## src/rtl/bit_count_pkg.sv

```systemverilog
// Shared constants for the bit-statistics engine: count modes and FSM state encodings.
package bit_count_pkg;

  localparam logic [1:0] MODE_ZEROS = 2'b00;
  localparam logic [1:0] MODE_ONES  = 2'b01;
  localparam logic [1:0] MODE_LZ    = 2'b10;
  localparam logic [1:0] MODE_TZ    = 2'b11;

  typedef enum logic [1:0] {
    ST_IDLE = 2'b00,
    ST_BUSY = 2'b01,
    ST_DONE = 2'b10
  } state_t;

endpackage

```

## src/rtl/bit_count_engine_chunk_counter.sv

```systemverilog
// Combinational per-chunk statistic: zeros, ones, leading or trailing zeros of one chunk,
// plus a flag telling whether the chunk holds any set bit.
module chunk_counter
  import bit_count_pkg::*;
#(
  parameter int CHUNK_W = 8
) (
  input  logic [CHUNK_W-1:0]           chunk,
  input  logic [1:0]                   mode,
  output logic [$clog2(CHUNK_W+1)-1:0] cnt,
  output logic                         has_one
);

  localparam int CW = $clog2(CHUNK_W + 1);

  logic [CW-1:0] ones;
  logic [CW-1:0] lz;
  logic [CW-1:0] tz;

  always_comb begin
    ones = '0;
    lz   = CW'(CHUNK_W);
    tz   = CW'(CHUNK_W);
    // Ascending scan: the highest set bit is the last to overwrite lz.
    for (int i = 0; i < CHUNK_W; i++) begin
      ones = ones + CW'(chunk[i]);
      if (chunk[i]) lz = CW'(CHUNK_W - 1 - i);
    end
    for (int i = CHUNK_W - 1; i >= 0; i--) begin
      if (chunk[i]) tz = CW'(i);
    end
  end

  always_comb begin
    cnt = '0;
    unique case (mode)
      MODE_ZEROS: cnt = CW'(CHUNK_W) - ones;
      MODE_ONES:  cnt = ones;
      MODE_LZ:    cnt = lz;
      MODE_TZ:    cnt = tz;
      default:    cnt = '0;
    endcase
  end

  assign has_one = |chunk;

endmodule

```

## src/rtl/bit_count_engine.sv

```systemverilog
// Multi-cycle bit-statistics engine: takes a DATA_W word over valid/ready, scans it
// CHUNK_W bits per cycle and returns a zero/one/leading-zero/trailing-zero count.
//
//   state   | meaning
//   IDLE    | in_ready=1, waiting for a word
//   BUSY    | scanning chunk idx 0..NCHUNK-1, in_ready=0
//   DONE    | first cycle loads the output register, then out_valid=1 until out_ready
module bit_count_engine
  import bit_count_pkg::*;
#(
  parameter int DATA_W  = 32,
  parameter int CHUNK_W = 8
) (
  input  logic                        clk,
  input  logic                        rst_n,
  input  logic                        in_valid,
  output logic                        in_ready,
  input  logic [DATA_W-1:0]           in_data,
  input  logic [1:0]                  in_mode,
  output logic                        out_valid,
  input  logic                        out_ready,
  output logic [$clog2(DATA_W+1)-1:0] out_count,
  output logic [1:0]                  out_mode
);

  localparam int NCHUNK = DATA_W / CHUNK_W;
  localparam int CNT_W  = $clog2(DATA_W + 1);
  localparam int CCW    = $clog2(CHUNK_W + 1);
  localparam int IDX_W  = (NCHUNK > 1) ? $clog2(NCHUNK) : 1;
  localparam logic [IDX_W-1:0] LAST_IDX = IDX_W'(NCHUNK - 1);

  if ((DATA_W % CHUNK_W) != 0 || CHUNK_W > DATA_W) begin : g_cfg_err
    $error("bit_count_engine: DATA_W must be a positive multiple of CHUNK_W");
  end

  state_t             state_q;
  state_t             state_d;
  logic [DATA_W-1:0]  data_q;
  logic [1:0]         mode_q;
  logic [IDX_W-1:0]   idx_q;
  logic [CNT_W-1:0]   acc_q;
  logic               found_q;
  logic               out_valid_q;

  logic [CHUNK_W-1:0] chunks [NCHUNK];
  logic [IDX_W-1:0]   sel;
  logic [CCW-1:0]     chunk_cnt;
  logic               chunk_has_one;
  logic [CNT_W-1:0]   acc_step;
  logic               found_step;
  logic               last;

  for (genvar g = 0; g < NCHUNK; g++) begin : g_chunks
    assign chunks[g] = data_q[g*CHUNK_W +: CHUNK_W];
  end

  // Leading-zero scans walk from the MSB chunk downward.
  assign sel  = (mode_q == MODE_LZ) ? (LAST_IDX - idx_q) : idx_q;
  assign last = (idx_q == LAST_IDX);

  chunk_counter #(.CHUNK_W(CHUNK_W)) u_chunk_counter (
    .chunk   (chunks[sel]),
    .mode    (mode_q),
    .cnt     (chunk_cnt),
    .has_one (chunk_has_one)
  );

  always_comb begin
    acc_step   = acc_q;
    found_step = found_q;
    if (mode_q == MODE_ZEROS || mode_q == MODE_ONES) begin
      acc_step = acc_q + CNT_W'(chunk_cnt);
    end else if (!found_q) begin
      acc_step   = acc_q + CNT_W'(chunk_cnt);
      found_step = chunk_has_one;
    end
  end

  always_ff @(posedge clk) begin
    if (!rst_n) state_q <= ST_IDLE;
    else        state_q <= state_d;
  end

  always_comb begin
    state_d  = state_q;
    in_ready = 1'b0;
    unique case (state_q)
      ST_IDLE: begin
        in_ready = 1'b1;
        if (in_valid) state_d = ST_BUSY;
      end
      ST_BUSY: if (last) state_d = ST_DONE;
      ST_DONE: if (out_valid_q && out_ready) state_d = ST_IDLE;
      default: state_d = ST_IDLE;
    endcase
  end

  always_ff @(posedge clk) begin
    if (!rst_n) begin
      data_q      <= '0;
      mode_q      <= '0;
      idx_q       <= '0;
      acc_q       <= '0;
      found_q     <= 1'b0;
      out_valid_q <= 1'b0;
      out_count   <= '0;
      out_mode    <= '0;
    end else begin
      unique case (state_q)
        ST_IDLE: begin
          if (in_valid) begin
            data_q  <= in_data;
            mode_q  <= in_mode;
            idx_q   <= '0;
            acc_q   <= '0;
            found_q <= 1'b0;
          end
        end
        ST_BUSY: begin
          acc_q   <= acc_step;
          found_q <= found_step;
          idx_q   <= last ? '0 : idx_q + 1'b1;
        end
        ST_DONE: begin
          // Result is published once and then held until the consumer takes it.
          if (!out_valid_q) begin
            out_valid_q <= 1'b1;
            out_count   <= acc_q;
            out_mode    <= mode_q;
          end else if (out_ready) begin
            out_valid_q <= 1'b0;
          end
        end
        default: ;
      endcase
    end
  end

  assign out_valid = out_valid_q;

endmodule

```

## config.mk

```make
export PLATFORM = asap7
export DESIGN_NAME = bit_count_engine
export DESIGN_NICKNAME = d
export VERILOG_FILES = /design/src/rtl/bit_count_pkg.sv /design/src/rtl/bit_count_engine_chunk_counter.sv /design/src/rtl/bit_count_engine.sv
export SDC_FILE = /design/constraint.sdc
export NUM_CORES = 1
export LEC_CHECK = 0
export ABC_AREA = 1
export BUFFER_PORTS_ARGS = -buffer_cell BUFx2_ASAP7_75t_R
export CORE_ASPECT_RATIO = 0.7
export CORE_MARGIN = 1
export CORE_UTILIZATION = 40
export CORNER = BC
export CTS_BUF_LIST = BUFx16f_ASAP7_75t_R
export CTS_CLUSTER_SIZE = 40
export DETAILED_ROUTE_END_ITERATION = 10
export PLACE_DENSITY_LB_ADDON = 0.1
export SYNTH_ARGS = -nofsm -noshare
export SYNTH_HDL_FRONTEND = slang
export SYNTH_SLANG_ARGS = --single-unit
```

## constraint.sdc

```tcl
# times in ps, capacitances in fF
create_clock -name clk -period 870 [get_ports clk]
set_input_delay 87 -clock clk [delete_from_list [all_inputs] [get_ports clk]]
set_output_delay 87 -clock clk [all_outputs]
set_load 1 [all_outputs]
```

== Word level (Yosys, flattened, before mapping) ==
Cells that the tools add are included.
Word-level totals
  register bits: 54
  bits of input ports: 38
Operators by class
  add/sub/neg operators: 11
  magnitude comparators: 1
  equal/unequal tests: 11
  muxes and demuxes: 39
  bitwise operators: 2
  reduce and logical (&&, ||, !) cells: 12
Operator list (count)
  4-bit 2-to-1 mux: 16
  4-bit by 1-bit adder with 4-bit output: 6
  6-bit 2-to-1 mux: 3
  8-bit binary-select mux with 2-bit select: 1
  8-bit 2-to-1 mux: 2
  4-bit one-hot mux with 4 select lines: 1
  2-bit 2-to-1 mux: 6
  6-bit one-hot mux with 2 select lines: 1
  3-bit AND reduction: 3
  2-bit equality test (second input constant): 4
  2-bit inequality test (second input constant): 4
  8-bit OR reduction: 1
  6-bit by 4-bit adder with 6-bit output: 1
  1-bit 2-to-1 mux: 6
  2-bit one-hot mux with 3 select lines: 1
  2-bit AND reduction: 3
  2-bit by 1-bit equality test with 1-bit output (second input constant): 2
  2-bit zero test: 2
  2-bit one-hot mux with 2 select lines: 1
  4-bit subtractor (first input constant): 1
  3-bit greater-or-equal comparator (second input constant): 1
  3-bit inequality test (second input constant): 1
  2-bit inverter with 3-bit output: 1
  1-bit by 1-bit adder with 2-bit output: 1
  7 further kinds: 7

== Logic depth before layout (Yosys ltp) ==
Gate-level depths: netlist of the first run.
  word-level depth: 19
  mapped depth: 25
  depth with buffers taken out: 24

== Cells and area by module ==
From an unflattened synthesis of the first run, not the netlist that was laid out.
Unflattened totals
  cell total of the unflattened synthesis: 421
  area total of the unflattened synthesis: 49.033 sq um
By module, submodules not included
  bit_count_engine: instances 1, cells each 349, area an instance 41.757 sq um, sequential area each 15.746 sq um
  chunk_counter: instances 1, cells each 72, area an instance 7.275 sq um, sequential area each 0.000 sq um

== Worst setup path after synthesis of the first run ==
OpenSTA, ideal clock, no wires.
  kind: register to register
  start point: reg mode_q[1]
  end point: reg acc_q[3]
  setup time: 15.0 ps
  arrival: 617.2 ps
  required time: 855.0 ps
  path slack: 237.8 ps
  cell stages (with the launch flop): 25
  buffers on the path: 2
  clock period less this slack: 632.2 ps
  path through: DFFHQNx1 BUFx12f INVx11 NAND2x2 XOR2x2 INVx3 BUFx12f OAI21x1 NAND2x1 NOR2x1 OR2x4 FAx1 FAx1 INVx1 FAx1 FAx1 INVx1 AND2x2 AO21x1 AND3x1 FAx1 FAx1 FAx1 AO22x1 AND2x2
On the way
  longest elaborated chain between the ends: 19
  elaborated cells on any way between the ends: 41
  classes of those cells: add/sub (9); eq/ne (4); mux (24); bitwise (1); reduce/logical (3)
RTL lines
  start: declaration: line bit_count_engine.sv:39  | logic [1:0] mode_q;
  start signal: assignment: line bit_count_engine.sv:113  | mode_q <= in_mode;
  2-bit equality test: line bit_count_engine_chunk_counter.sv:36, bit_count_engine.sv:58
  2-bit 2-to-1 mux: line bit_count_engine.sv:58  | assign sel = (mode_q == MODE_LZ) ? (LAST_IDX - idx_q) : idx_q;
  2-bit inverter with 3-bit output (implied by the code): line bit_count_engine.sv:62  | .chunk (chunks[sel]),
  8-bit binary-select mux with 2-bit select: line bit_count_engine.sv:62
  8-bit 2-to-1 mux (implied by the code) (2 in a row): line bit_count_engine.sv:62
  1-bit by 1-bit adder with 2-bit output (tied with other cells): line bit_count_engine_chunk_counter.sv:26  | ones = ones + CW'(chunk[i]);
  4-bit by 1-bit adder with 4-bit output (tied with other cells) (6 in a row): line bit_count_engine_chunk_counter.sv:26
  4-bit subtractor (tied with other cells): line bit_count_engine_chunk_counter.sv:37  | MODE_ZEROS: cnt = CW'(CHUNK_W) - ones;
  4-bit one-hot mux with 4 select lines: line bit_count_engine_chunk_counter.sv:36  | unique case (mode)
  6-bit by 4-bit adder with 6-bit output: line bit_count_engine.sv:72, bit_count_engine.sv:74
  6-bit 2-to-1 mux: line bit_count_engine.sv:73  | end else if (!found_q) begin
  6-bit 2-to-1 mux: line bit_count_engine.sv:71  | if (mode_q == MODE_ZEROS || mode_q == MODE_ONES) begin
  6-bit one-hot mux with 2 select lines: line bit_count_engine.sv:109  | unique case (state_q)
  end signal: assignment: line bit_count_engine.sv:120  | acc_q <= acc_step;
  end: declaration: line bit_count_engine.sv:41  | logic [CNT_W-1:0] acc_q;
Parallel ways exist; a longest one is shown, timed or not. The select of a mux whose other input is x is not followed.
A chain may end at the register's enable or synchronous reset.

== Worst setup path after layout of the first run ==
Ends and elaborated chain as after synthesis.

==> results of run 1 <==
-- worst register-to-register path: stages, from the launching register on --
cell and delay, ps:
DFFHQNx1 75, INVx11 16, NAND2x2 17, XOR2x2 48, INVx3 34, OAI21x1 19
NAND2x1 26, INVx2 17, NOR2x1 17, OR2x4 23, FAx1 51, FAx1 70
INVx1 15, FAx1 32, FAx1 57, INVx1 19, AND2x2 20, AO21x1 13
AND3x1 23, FAx1 21, FAx1 39, FAx1 42, AO22x1 19, AND2x2 14
-- worst max-delay path by stage --
stage,from,end,slack (ps),cells after the start
4_1_cts,mode_q[1],acc_q[3],135,23
2_1_floorplan,mode_q[1],acc_q[3],238,24
6_report,mode_q[1],acc_q[3],135,23
3_3_place_gp,mode_q[1],acc_q[3],153,22
3_5_place_dp,mode_q[1],acc_q[3],135,23
5_1_grt,mode_q[1],acc_q[3],98,23
-- final cells by class --
class                   instances  area [sq um]
clock buffers                   6         1.925
fillers                       649         67.20
well taps                      68         1.983
flip-flops and latches         54         15.75
clock inverters                 2        0.1750
multi-input cells             268         30.25
inverters                      64         3.135
repair buffers                 48         3.514
-- layout by cell type (no fill, tap or decap), drive strengths merged --
master	count
OAI21	35
NAND3	5
AND3	5
NAND2	34
INV	66
AOI22	1
BUF	54
AO21	13
OA211	12
DFFHQN	54
FA	7
OR2	1
OA22	1
NOR2	24
OA21	52
OAI22	2
AOI21	58
AND4	2
OR4	1
XOR2	3
AND2	8
NOR3	1
AO22	2
AOI221	1
-- sequential cells by signal (all words and copies together) (netlist names), 2 cells and up --
name       count
out_count      6
mode_q         2
state_q        2
acc_q          6
out_mode       2
data_q        32
idx_q          2
-- layer usage --
metal | part of all wire (%) | track usage (%) | up-vias
M1 | - | - | 1403
M2 | 47 | 18.05 | 1898
M3 | 42 | 11.79 | 139
M4 | 7.4 | 2.197 | 39
M5 | 3.5 | 2.107 | 0
M6 | 0 | 0 | 0
M7 | 0 | 0 | -
-- cells by family (layout without fill, tap and decap cells) --
family                     count (synthesis)  count (layout)  share of synthesized area, %
AOI/OAI and AO/OA                        177             177                         38.35
buffers and inverters                     86             120                         10.65
and+or+nand+nor                           81              81                         16.68
DFF                                       54              54                         30.59
adders and majority gates                  7               7                         2.775
xor gates and xnor gates                   3               3                        0.9629
-- report_power, final --
group	switching [mW]	total, mW	internal, mW
Clock	0.0390	0.103	0.0642
Sequential	0.0149	0.135	0.120
Combinational	0.139	0.235	0.0961
==> out/qor.csv, run 1 <==
stage,metric,value,unit
timing,Setup WS post-layout,135.4,ps
cells_and_area,Layout area overhead,10.20,%
timing,RSZ-0062 raised after global routing,false,
route,1st-iter DRT viols,58,
cells_and_area,layout net count,486,
route,DRC violations left,0,
die,Die ar.,178.8,sq um
yosys,synthesized flop and latch total,54,
yosys,most frequent cells after synthesis,"58 x AOI21x1, 57 x INVx1, 54 x DFFHQNx1, 52 x OA21x2, 35 x OAI21x1",
critical_path,RR Endpoint,acc_q[3],
timing,worst slew pin tran,199.3,ps
clocking,Clock Sinks,54,
worst_hold_path,Hold Path End,idx_q[1],
run,Max-cap violations,0,
clocking,Setup Buffers After CTS,0,
placed_design,worst slack at placement,134.7,ps
placed_design,dpl cell area,54.63,sq um
critical_path,CP peak stage delay,75,ps
critical_path,FF-to-FF path depth,23,
die,io pins,48,
critical_path,critical path required time,894,ps
placed_design,DP Wirelength,756.4,um
route,vias,3479,
placed_design,placed cells,502,
timing,setup tns final,0,ps
clocking,CTS buffer count,5,
clocking,hold buffers post-CTS,0,
route,M4 wire length,72,um
run_status,status,"complete, no violations",
timing,period utilization,84.44,%
yosys,cell count after synthesis,408,
clocking,post-cts sizing count,0,
timing,Peak Freq,1361,MHz
timing,Final Hold Violating Endpoints,0,
route,final WL,973,um
global_routing,GRT Total Usage,6.940,%
placed_design,Port Buf Inserts,47,
yosys,ys flop type,DFFHQNx1,
cells_and_area,Final Non-Filler Cells,510,
yosys,leading area contributor after synthesis,DFFHQNx1,
die,starting density of the core,41.54,%
critical_path,CP dominant cell by count,FAx1,
yosys,most frequent cell after synthesis,AOI21x1,
cells_and_area,ANT cells,0,
critical_path,CP cell instances,"INVx11, NAND2x2, XOR2x2, INVx3, OAI21x1, NAND2x1, INVx2, NOR2x1, OR2x4, FAx1, FAx1, INVx1, FAx1, FAx1, INVx1, AND2x2, AO21x1, AND3x1, FAx1, FAx1, FAx1, AO22x1, AND2x2",
clocking,H-Tree Depth,2,
timing,Final Setup Violations,0,
yosys,mapped cell area,51.48,sq um
global_routing,GRT Residual Overflow,0,
die,core region area,123.9,sq um
clocking,clk slew on worst S/H paths,11,ps
worst_hold_path,hold crit path type,register to register,
timing,worst hold slack,41.56,ps
yosys,fraction of the yosys area taken by sequential cells,30.59,%
critical_path,CP Launch Type,register,
cells_and_area,fin area,56.73,sq um
timing,clock skew,3.812,ps
yosys,Mean Syn Cell Area,0.1262,sq um
die,die width,15.56,um
power_and_ir_drop,Static Leak,34.17,nW
worst_hold_path,WHS Path Cells,1,
yosys,Post-synth ARST share,0,%
critical_path,R2R setup slack,135,ps
critical_path,critical path type,register to register,
critical_path,worst-path maximum fanout,12,
timing,Final Slew Violations,0,
global_routing,vias in the first global route,3336,
worst_hold_path,min-delay src,idx_q[1],
die,site row count,34,
placed_design,routability cong.,0.5537,
cells_and_area,fin util,45.78,%
timing,Worst slew margin,37.73,%
global_routing,largest net degree at the start of global routing,53,
power_and_ir_drop,pwr dens,8344,nW/um^2
route,via/cell ratio,6.822,
route,routed wl M3,412,um
die,Die Y,11.49,um
critical_path,Critical R2R Launch,mode_q[1],
clocking,CTS root buf,BUFx16f,
route,Post-DRT Antenna Nets,0,
yosys,top-area cell type share of the netlist area,30.59,%
yosys,"Distinct cells, synth",37,
yosys,syn nets,453,
route,WL M2,453,um
critical_path,"delay-heaviest family, CP",adder cells,
power_and_ir_drop,Peak supply drop,2.124,mV
clocking,TritonCTS clock tree,done,
power_and_ir_drop,Design Power,0.4734,mW
yosys,largest cells by area after synthesis,"DFFHQNx1 31%, AOI21x1 13%, OA21x2 10%, OAI21x1 7.9%, INVx1 4.8%",
route,WL/cell,1.908,um
clocking,CTS max path bufs,2,
critical_path,CP Capture Type,register,
route,drt first pass iters,4,
clocking,Clock Latency Late Sink,35,ps
cells_and_area,fraction of layout cells with a size suffix above 1,34.84,%
critical_path,CP arrival,759,ps
timing,Tmin final,734.6,ps
yosys,Syn. warnings,1,
global_routing,global-route wire length before repair,1609,um
critical_path,slowest CP cell,DFFHQNx1,
critical_path,Bufs and invs on worst path,5,
No activity file was read; power rests on OpenSTA's default activity.
==> run 2, diff against run 1 <==
- clock period: 870 -> 612 ps (I/O delays scaled with it)
==> run 2 against run 1 <==
Net effect:
- sequential share of layout area shrank 1.7 points
- via count grew 4.4%
- highest routed layer unchanged
- die area is the same
- flip-flop and latch count is the same
==> out/qor.csv, run 2 (synthesis gave the netlist of run 1 again) <==
stage,metric,value,unit,change
clocking,TritonCTS clock tree,done,,unchanged
timing,Final Hold Violating Endpoints,0,,unchanged
clocking,CTS buffer count,5,,unchanged
die,Die Y,11.49,um,unchanged
critical_path,critical path required time,637,ps,was 894 ps
global_routing,largest net degree at the start of global routing,53,,unchanged
clocking,CTS root buf,BUFx16f,,unchanged
timing,clock skew,3.611,ps,was 3.812 ps
route,DRC violations left,0,,unchanged
die,core region area,123.9,sq um,unchanged
timing,worst slew pin tran,200.1,ps,was 199.3 ps
placed_design,DP Wirelength,828.5,um,was 756.4 um
cells_and_area,Final Non-Filler Cells,547,,was 510
global_routing,GRT Residual Overflow,0,,unchanged
die,starting density of the core,41.54,%,unchanged
clocking,Clock Latency Late Sink,34,ps,was 35 ps
route,Post-DRT Antenna Nets,0,,unchanged
critical_path,CP Capture Type,register,,unchanged
timing,Peak Freq,1722,MHz,was 1361 MHz
timing,Final Setup Violations,0,,unchanged
cells_and_area,fraction of layout cells with a size suffix above 1,40.92,%,was 34.84%
die,Die ar.,178.8,sq um,unchanged
placed_design,Port Buf Inserts,47,,unchanged
die,site row count,34,,unchanged
die,die width,15.56,um,unchanged
route,vias,3632,,was 3479
clocking,CTS max path bufs,2,,unchanged
clocking,clk slew on worst S/H paths,14,ps,was 11 ps
critical_path,CP Launch Type,register,,unchanged
placed_design,routability cong.,0.5344,,was 0.5537
cells_and_area,Layout area overhead,17.22,%,was 10.20%
placed_design,placed cells,535,,was 502
critical_path,worst-path maximum fanout,7,,was 12
route,final WL,1035,um,was 973 um
global_routing,GRT Total Usage,7.309,%,was 6.940%
timing,RSZ-0062 raised after global routing,false,,unchanged
cells_and_area,max FFs per register,32,,unchanged
timing,Tmin final,580.6,ps,was 734.6 ps
route,drt first pass iters,3,,was 4
timing,Final Slew Violations,0,,unchanged
route,WL/cell,1.892,um,was 1.908 um
run_status,status,"complete, no violations",,unchanged
global_routing,global-route wire length before repair,1694,um,was 1609 um
cells_and_area,layout net count,524,,was 486
die,io pins,48,,unchanged
cells_and_area,ANT cells,0,,unchanged
power_and_ir_drop,Peak supply drop,2.872,mV,was 2.124 mV
power_and_ir_drop,Design Power,0.7009,mW,was 0.4734 mW
timing,worst hold slack,40.87,ps,was 41.56 ps
clocking,Clock Sinks,54,,unchanged
clocking,H-Tree Depth,2,,unchanged
cells_and_area,"commonest non-fill, non-tap cells in the layout","58 x AOI21x1, 57 x INVx1, 54 x DFFHQNx1",,unchanged
timing,Worst slew margin,37.48,%,was 37.73%
critical_path,R2R setup slack,31,ps,was 135 ps
timing,setup tns final,0,ps,unchanged
power_and_ir_drop,pwr dens,11610,nW/um^2,was 8344 nW/um^2
timing,period utilization,94.87,%,was 84.44%
cells_and_area,largest registers,"data_q x32, acc_q x6, out_count x6",,unchanged
route,via/cell ratio,6.640,,was 6.822
route,1st-iter DRT viols,31,,was 58
critical_path,critical path type,register to register,,unchanged
run,Max-cap violations,0,,unchanged
worst_hold_path,hold crit path type,input port to register,,was register to register
power_and_ir_drop,Static Leak,38.36,nW,was 34.17 nW
global_routing,vias in the first global route,3473,,was 3336
cells_and_area,Top reg by flops,data_q,,unchanged
critical_path,CP arrival,606,ps,was 759 ps
cells_and_area,"commonest non-fill, non-tap cell in the layout",AOI21x1,,unchanged
## run 2: changes by cell type in the layout (fill, tap and decap cells not counted)
cell	previous run	this run
NOR2x2	7	9
INVx3	1	2
BUFx3	1	36
OR2x4	1	0
INVx2	3	2
BUFx6f	0	3
NOR2x1	17	15
OR2x6	0	1
NAND3x2	0	1
NAND3x1	5	4
BUFx16f	6	5
NAND2x1	27	25
NAND2x2	7	9
## run 2: cell type report
type | instances | area, sq um
clock buffers | 5 | 1.604
clock inverters | 2 | 0.1750
well taps | 68 | 1.983
fillers | 673 | 63.58
repair buffers | 86 | 7.013
flip-flops and latches | 54 | 15.75
inverters | 64 | 3.149
multi-input cells | 268 | 30.68
## run 2: repair_timing
action / CTS / global route
hold buffers: 0 / 0
setup buffers: 1 / 4
pin swaps: 1 / 5
resized for setup: 0 / 0
gates cloned: 0 / 0
setup endpoints to repair: 2 / 3
## run 2: final timing paths
check / start / end / cells past startpoint
max: mode_q[1] / acc_q[3] / 25
min: in_data[12] / data_q[12] / 2
max reg2reg: mode_q[1] / acc_q[3] / 25
min reg2reg: idx_q[1] / idx_q[1] / 1
## run 2: critical path, stage by stage (launching register included)
cell and delay, ps:
DFFHQNx1 38, BUFx6f 20, INVx11 8, BUFx3 18, AOI21x1 20, OAI21x1 15
INVx1 11, OAI21x1 10, NAND2x2 13, NOR2x2 9, OR2x6 19, FAx1 45
FAx1 52, INVx1 13, FAx1 25, FAx1 38, BUFx3 19, INVx1 9
AND2x2 18, AO21x1 12, AND3x1 21, FAx1 18, FAx1 37, FAx1 42
AO22x1 22, AND2x2 14
## run 2: stage by stage
step	util (%)	instance area [sq um]	worst slack [ps]
after detailed placement	46.91	58.13	-14.48
after CTS	48.41	60.00	2.011
after global placement	46.91	58.13	-6.519
after global routing	48.69	60.35	4.811
final	48.69	60.35	31.38
after floorplan	-	51.95	-7.699
## run 2: power breakdown
part	internal, mW	switching (mW)	leakage [nW]
combinational	0.172	0.211	27.9
clock	0.0767	0.0531	1.76
sequential	0.170	0.0177	8.75
## run 2: per-layer routing
metal	global-route usage, %	routed length, um
M6	0	0
M3	11.72	410
M4	2.263	82
M7	0	0
M5	1.443	23
M2	20.56	518
==> run 3, diff against run 2 <==
- ABC_AREA: 1 -> 0
==> run 3 against run 2 <==
Net effect:
- non-clock buffer count shrank 16
- synthesized cell count grew 2.5%
- clock power grew 13%
- worst hold slack gained 5.1 ps
- sequential power shrank 14%
- register-to-register slack lost 8 ps
- die area is essentially flat
- area after synthesis shrank 0.11%
- sequential share of layout area grew 0.93 points
- clock skew grew 0.56 ps
- largest cell class unchanged
- global-route usage grew 0.33 points
==> out/qor.csv, run 3 <==
stage,metric,value,unit,change
placed_design,DP Wirelength,824.3,um,was 828.5 um
power_and_ir_drop,Static Leak,39.59,nW,was 38.36 nW
yosys,cell count after synthesis,418,,was 408
run,Max-cap violations,0,,unchanged
timing,Final Hold Violating Endpoints,0,,unchanged
cells_and_area,fraction of layout cells with a size suffix above 1,42.37,%,was 40.92%
yosys,mapped cell area,51.42,sq um,was 51.48 sq um
power_and_ir_drop,Peak supply drop,3.230,mV,was 2.872 mV
timing,worst slew pin tran,247.0,ps,was 200.1 ps
cells_and_area,Layout area overhead,13.41,%,was 17.22%
die,io pins,48,,unchanged
yosys,Post-synth ARST share,0,%,unchanged
die,starting density of the core,41.49,%,was 41.54%
yosys,most frequent cell after synthesis,DFFHQNx1,,was AOI21x1
timing,Setup WS post-layout,22.92,ps,was 31.38 ps
critical_path,critical path required time,635,ps,was 637 ps
yosys,top-area cell type share of the netlist area,30.62,%,was 30.59%
worst_hold_path,hold crit path type,input port to register,,unchanged
yosys,"Distinct cells, synth",36,,was 37
yosys,leading area contributor after synthesis,DFFHQNx1,,unchanged
critical_path,critical path type,register to register,,unchanged
cells_and_area,ANT cells,0,,unchanged
timing,RSZ-0062 raised after global routing,false,,unchanged
timing,Worst slew margin,22.82,%,was 37.48%
die,Die Y,11.49,um,about the same
timing,clock skew,4.171,ps,was 3.611 ps
clocking,CTS max path bufs,2,,unchanged
yosys,most frequent cells after synthesis,"54 x DFFHQNx1, 53 x OA211x2, 50 x NAND2x1, 33 x AND3x1, 31 x INVx1",,"was 58 x AOI21x1, 57 x INVx1, 54 x DFFHQNx1, 52 x OA21x2, 35 x OAI21x1"
clocking,CTS buffer count,5,,unchanged
run_status,status,"complete, no violations",,unchanged
die,core region area,123.9,sq um,unchanged
route,final WL,1127,um,was 1035 um
route,DRC violations left,0,,unchanged
clocking,clk slew on worst S/H paths,13,ps,was 14 ps
global_routing,largest net degree at the start of global routing,72,,was 53
placed_design,placed cells,520,,was 535
die,site row count,34,,unchanged
route,Post-DRT Antenna Nets,0,,unchanged
placed_design,worst slack at placement,-13.47,ps,was -14.48 ps
yosys,Mean Syn Cell Area,0.1230,sq um,was 0.1262 sq um
global_routing,global-route wire length before repair,1766,um,was 1694 um
timing,Tmin final,589.1,ps,was 580.6 ps
global_routing,vias in the first global route,3506,,was 3473
route,via/cell ratio,7.469,,was 6.640
route,1st-iter DRT viols,71,,was 31
global_routing,GRT Residual Overflow,0,,unchanged
clocking,TritonCTS clock tree,done,,unchanged
placed_design,routability cong.,0.5940,,was 0.5344
cells_and_area,layout net count,509,,was 524
cells_and_area,max FFs per register,32,,unchanged
timing,worst hold slack,45.96,ps,was 40.87 ps
critical_path,CP Launch Type,register,,unchanged
route,drt first pass iters,4,,was 3
yosys,synthesized flop and latch total,54,,unchanged
clocking,CTS root buf,BUFx16f,,unchanged
critical_path,worst-path maximum fanout,20,,was 7
timing,period utilization,96.25,%,was 94.87%
timing,Final Setup Violations,0,,unchanged
timing,Final Slew Violations,0,,unchanged
global_routing,GRT Total Usage,7.634,%,was 7.309%
timing,Peak Freq,1698,MHz,was 1722 MHz
yosys,simple-gate portion of the synthesized area,31.30,%,was 16.68%
yosys,Syn. warnings,1,,unchanged
yosys,largest cells by area after synthesis,"DFFHQNx1 31%, OA211x2 12%, NAND2x1 8.5%, AND3x1 5.6%, AO21x1 4.3%",,"was DFFHQNx1 31%, AOI21x1 13%, OA21x2 10%, OAI21x1 7.9%, INVx1 4.8%"
route,WL/cell,2.114,um,was 1.892 um
die,die width,15.55,um,was 15.56 um
cells_and_area,"commonest non-fill, non-tap cells in the layout","53 x OA211x2, 53 x DFFHQNx1, 49 x NAND2x1",,"was 58 x AOI21x1, 57 x INVx1, 54 x DFFHQNx1"
yosys,syn nets,463,,was 453
yosys,fraction of the yosys area taken by sequential cells,30.62,%,was 30.59%
power_and_ir_drop,pwr dens,9406,nW/um^2,was 11610 nW/um^2
route,vias,3981,,was 3632
cells_and_area,Top reg by flops,data_q,,unchanged
die,Die ar.,178.6,sq um,was 178.8 sq um
clocking,Clock Sinks,54,,unchanged
yosys,post-synthesis compound-gate area fraction,24.78,%,was 38.35%
cells_and_area,largest registers,"data_q x32, acc_q x6, out_count x6",,unchanged
yosys,combinational family with the most area after synthesis,simple AND/OR/NAND/NOR gates,,was compound AO/OA/AOI/OAI gates
cells_and_area,Final Non-Filler Cells,533,,was 547
cells_and_area,filler instances,642,,was 673
clocking,hold buffers post-CTS,0,,unchanged
clocking,H-Tree Depth,2,,unchanged
clocking,Clock Latency Late Sink,35,ps,was 34 ps
yosys,post-synthesis adder-cell area fraction,2.779,%,was 2.775%
yosys,ys flop type,DFFHQNx1,,unchanged
critical_path,CP Capture Type,register,,unchanged
placed_design,Port Buf Inserts,47,,unchanged
critical_path,CP arrival,612,ps,was 606 ps
yosys,XOR/XNOR Fraction of Synth Area,1.871,%,was 0.9629%
run 3: changes by cell type in the layout (fill, tap and decap cells not counted), sizes merged, moves of 13 or more:
cell | before | now
AOI21 | 58 | 6
NOR2 | 24 | 5
OAI21 | 35 | 5
OA21 | 52 | 13
INV | 66 | 38
AND2 | 8 | 24
OR4 | 1 | 21
OA211 | 12 | 53
OR3 | 0 | 13
AND3 | 5 | 33
BUF | 91 | 76
NAND2 | 34 | 55
run 3: cell type report:
class	instances	area, sq um	area share [%]
clock buffers	6	1.925	3.300
clock inverters	2	0.1750	0.3000
inverters	36	1.691	2.900
multi-input cells	297	31.29	53.65
flip-flops and latches	54	15.76	27.03
well taps	68	1.983	3.400
repair buffers	70	5.497	9.425
run 3: worst max-delay path: stages, from the launching register on:
cell and delay (ps):
DFFHQNx2 52, INVx3 23, AO21x1 22, AND2x2 14, OR4x1 28, AND2x2 18
XNOR2x2 23, FAx1 42, FAx1 50, INVx1 13, FAx1 33, FAx1 42
BUFx3 19, OA21x2 15, XNOR2x2 24, XNOR2x2 21, AOI21x1 10, FAx1 32
OR3x1 25, AO221x1 25, AO31x2 17, AND4x2 25
run 3: timing repair:
| item | CTS | global route |
|---|---|---|
| resized for setup | 0 | 2 |
| setup buffers | 2 | 3 |
| pin swaps | 2 | 3 |
| setup endpoints to repair | 1 | 3 |
run 3: path summary, 6_finish.rpt:
path                   start   endpoint  slack (ps)  cells past startpoint
setup reg to reg    idx_q[1]   acc_q[5]          23                     21
hold reg to reg     acc_q[5]   acc_q[5]          49                      2
setup / recovery    idx_q[1]   acc_q[5]          23                     21
hold / removal    in_data[6]  data_q[6]          46                      2
run 3: layer usage:
layer / track usage (%) / up-vias / share of wire, % / wire, um
M1: - / 1562 / - / -
M2: 20.96 / 2118 / 47 / 533
M3: 12.23 / 262 / 40 / 447
M4: 2.768 / 39 / 10 / 117
M5: 1.649 / 0 / 2.6 / 29
M6: 0 / 0 / 0 / 0
M7: 0 / - / 0 / 0
run 3: cells by family after synthesis:
family                     after synthesis
and+or+nand+nor                        172
AOI/OAI and AO/OA                      112
buffers and inverters                   67
DFF                                     54
adders and majority gates                7
xor gates and xnor gates                 6
run 3: power by group:
| group | switching (mW) | internal [mW] |
|---|---|---|
| combinational | 0.113 | 0.128 |
| sequential | 0.0111 | 0.150 |
| clock | 0.0556 | 0.0913 |
run 3: stage by stage:
stage / setup TNS (ps) / area [sq um] / util [%] / total power, mW
global placement: -3.138 / 55.75 / 44.99 / 0.3921
detailed placement: -14.36 / 55.75 / 44.99 / 0.3918
CTS: 0 / 58.03 / 46.82 / 0.5449
finish: 0 / 58.32 / 47.06 / 0.5485
floorplan: 0 / 51.42 / - / 0.3679
global route: 0 / 58.32 / 47.06 / 0.5649
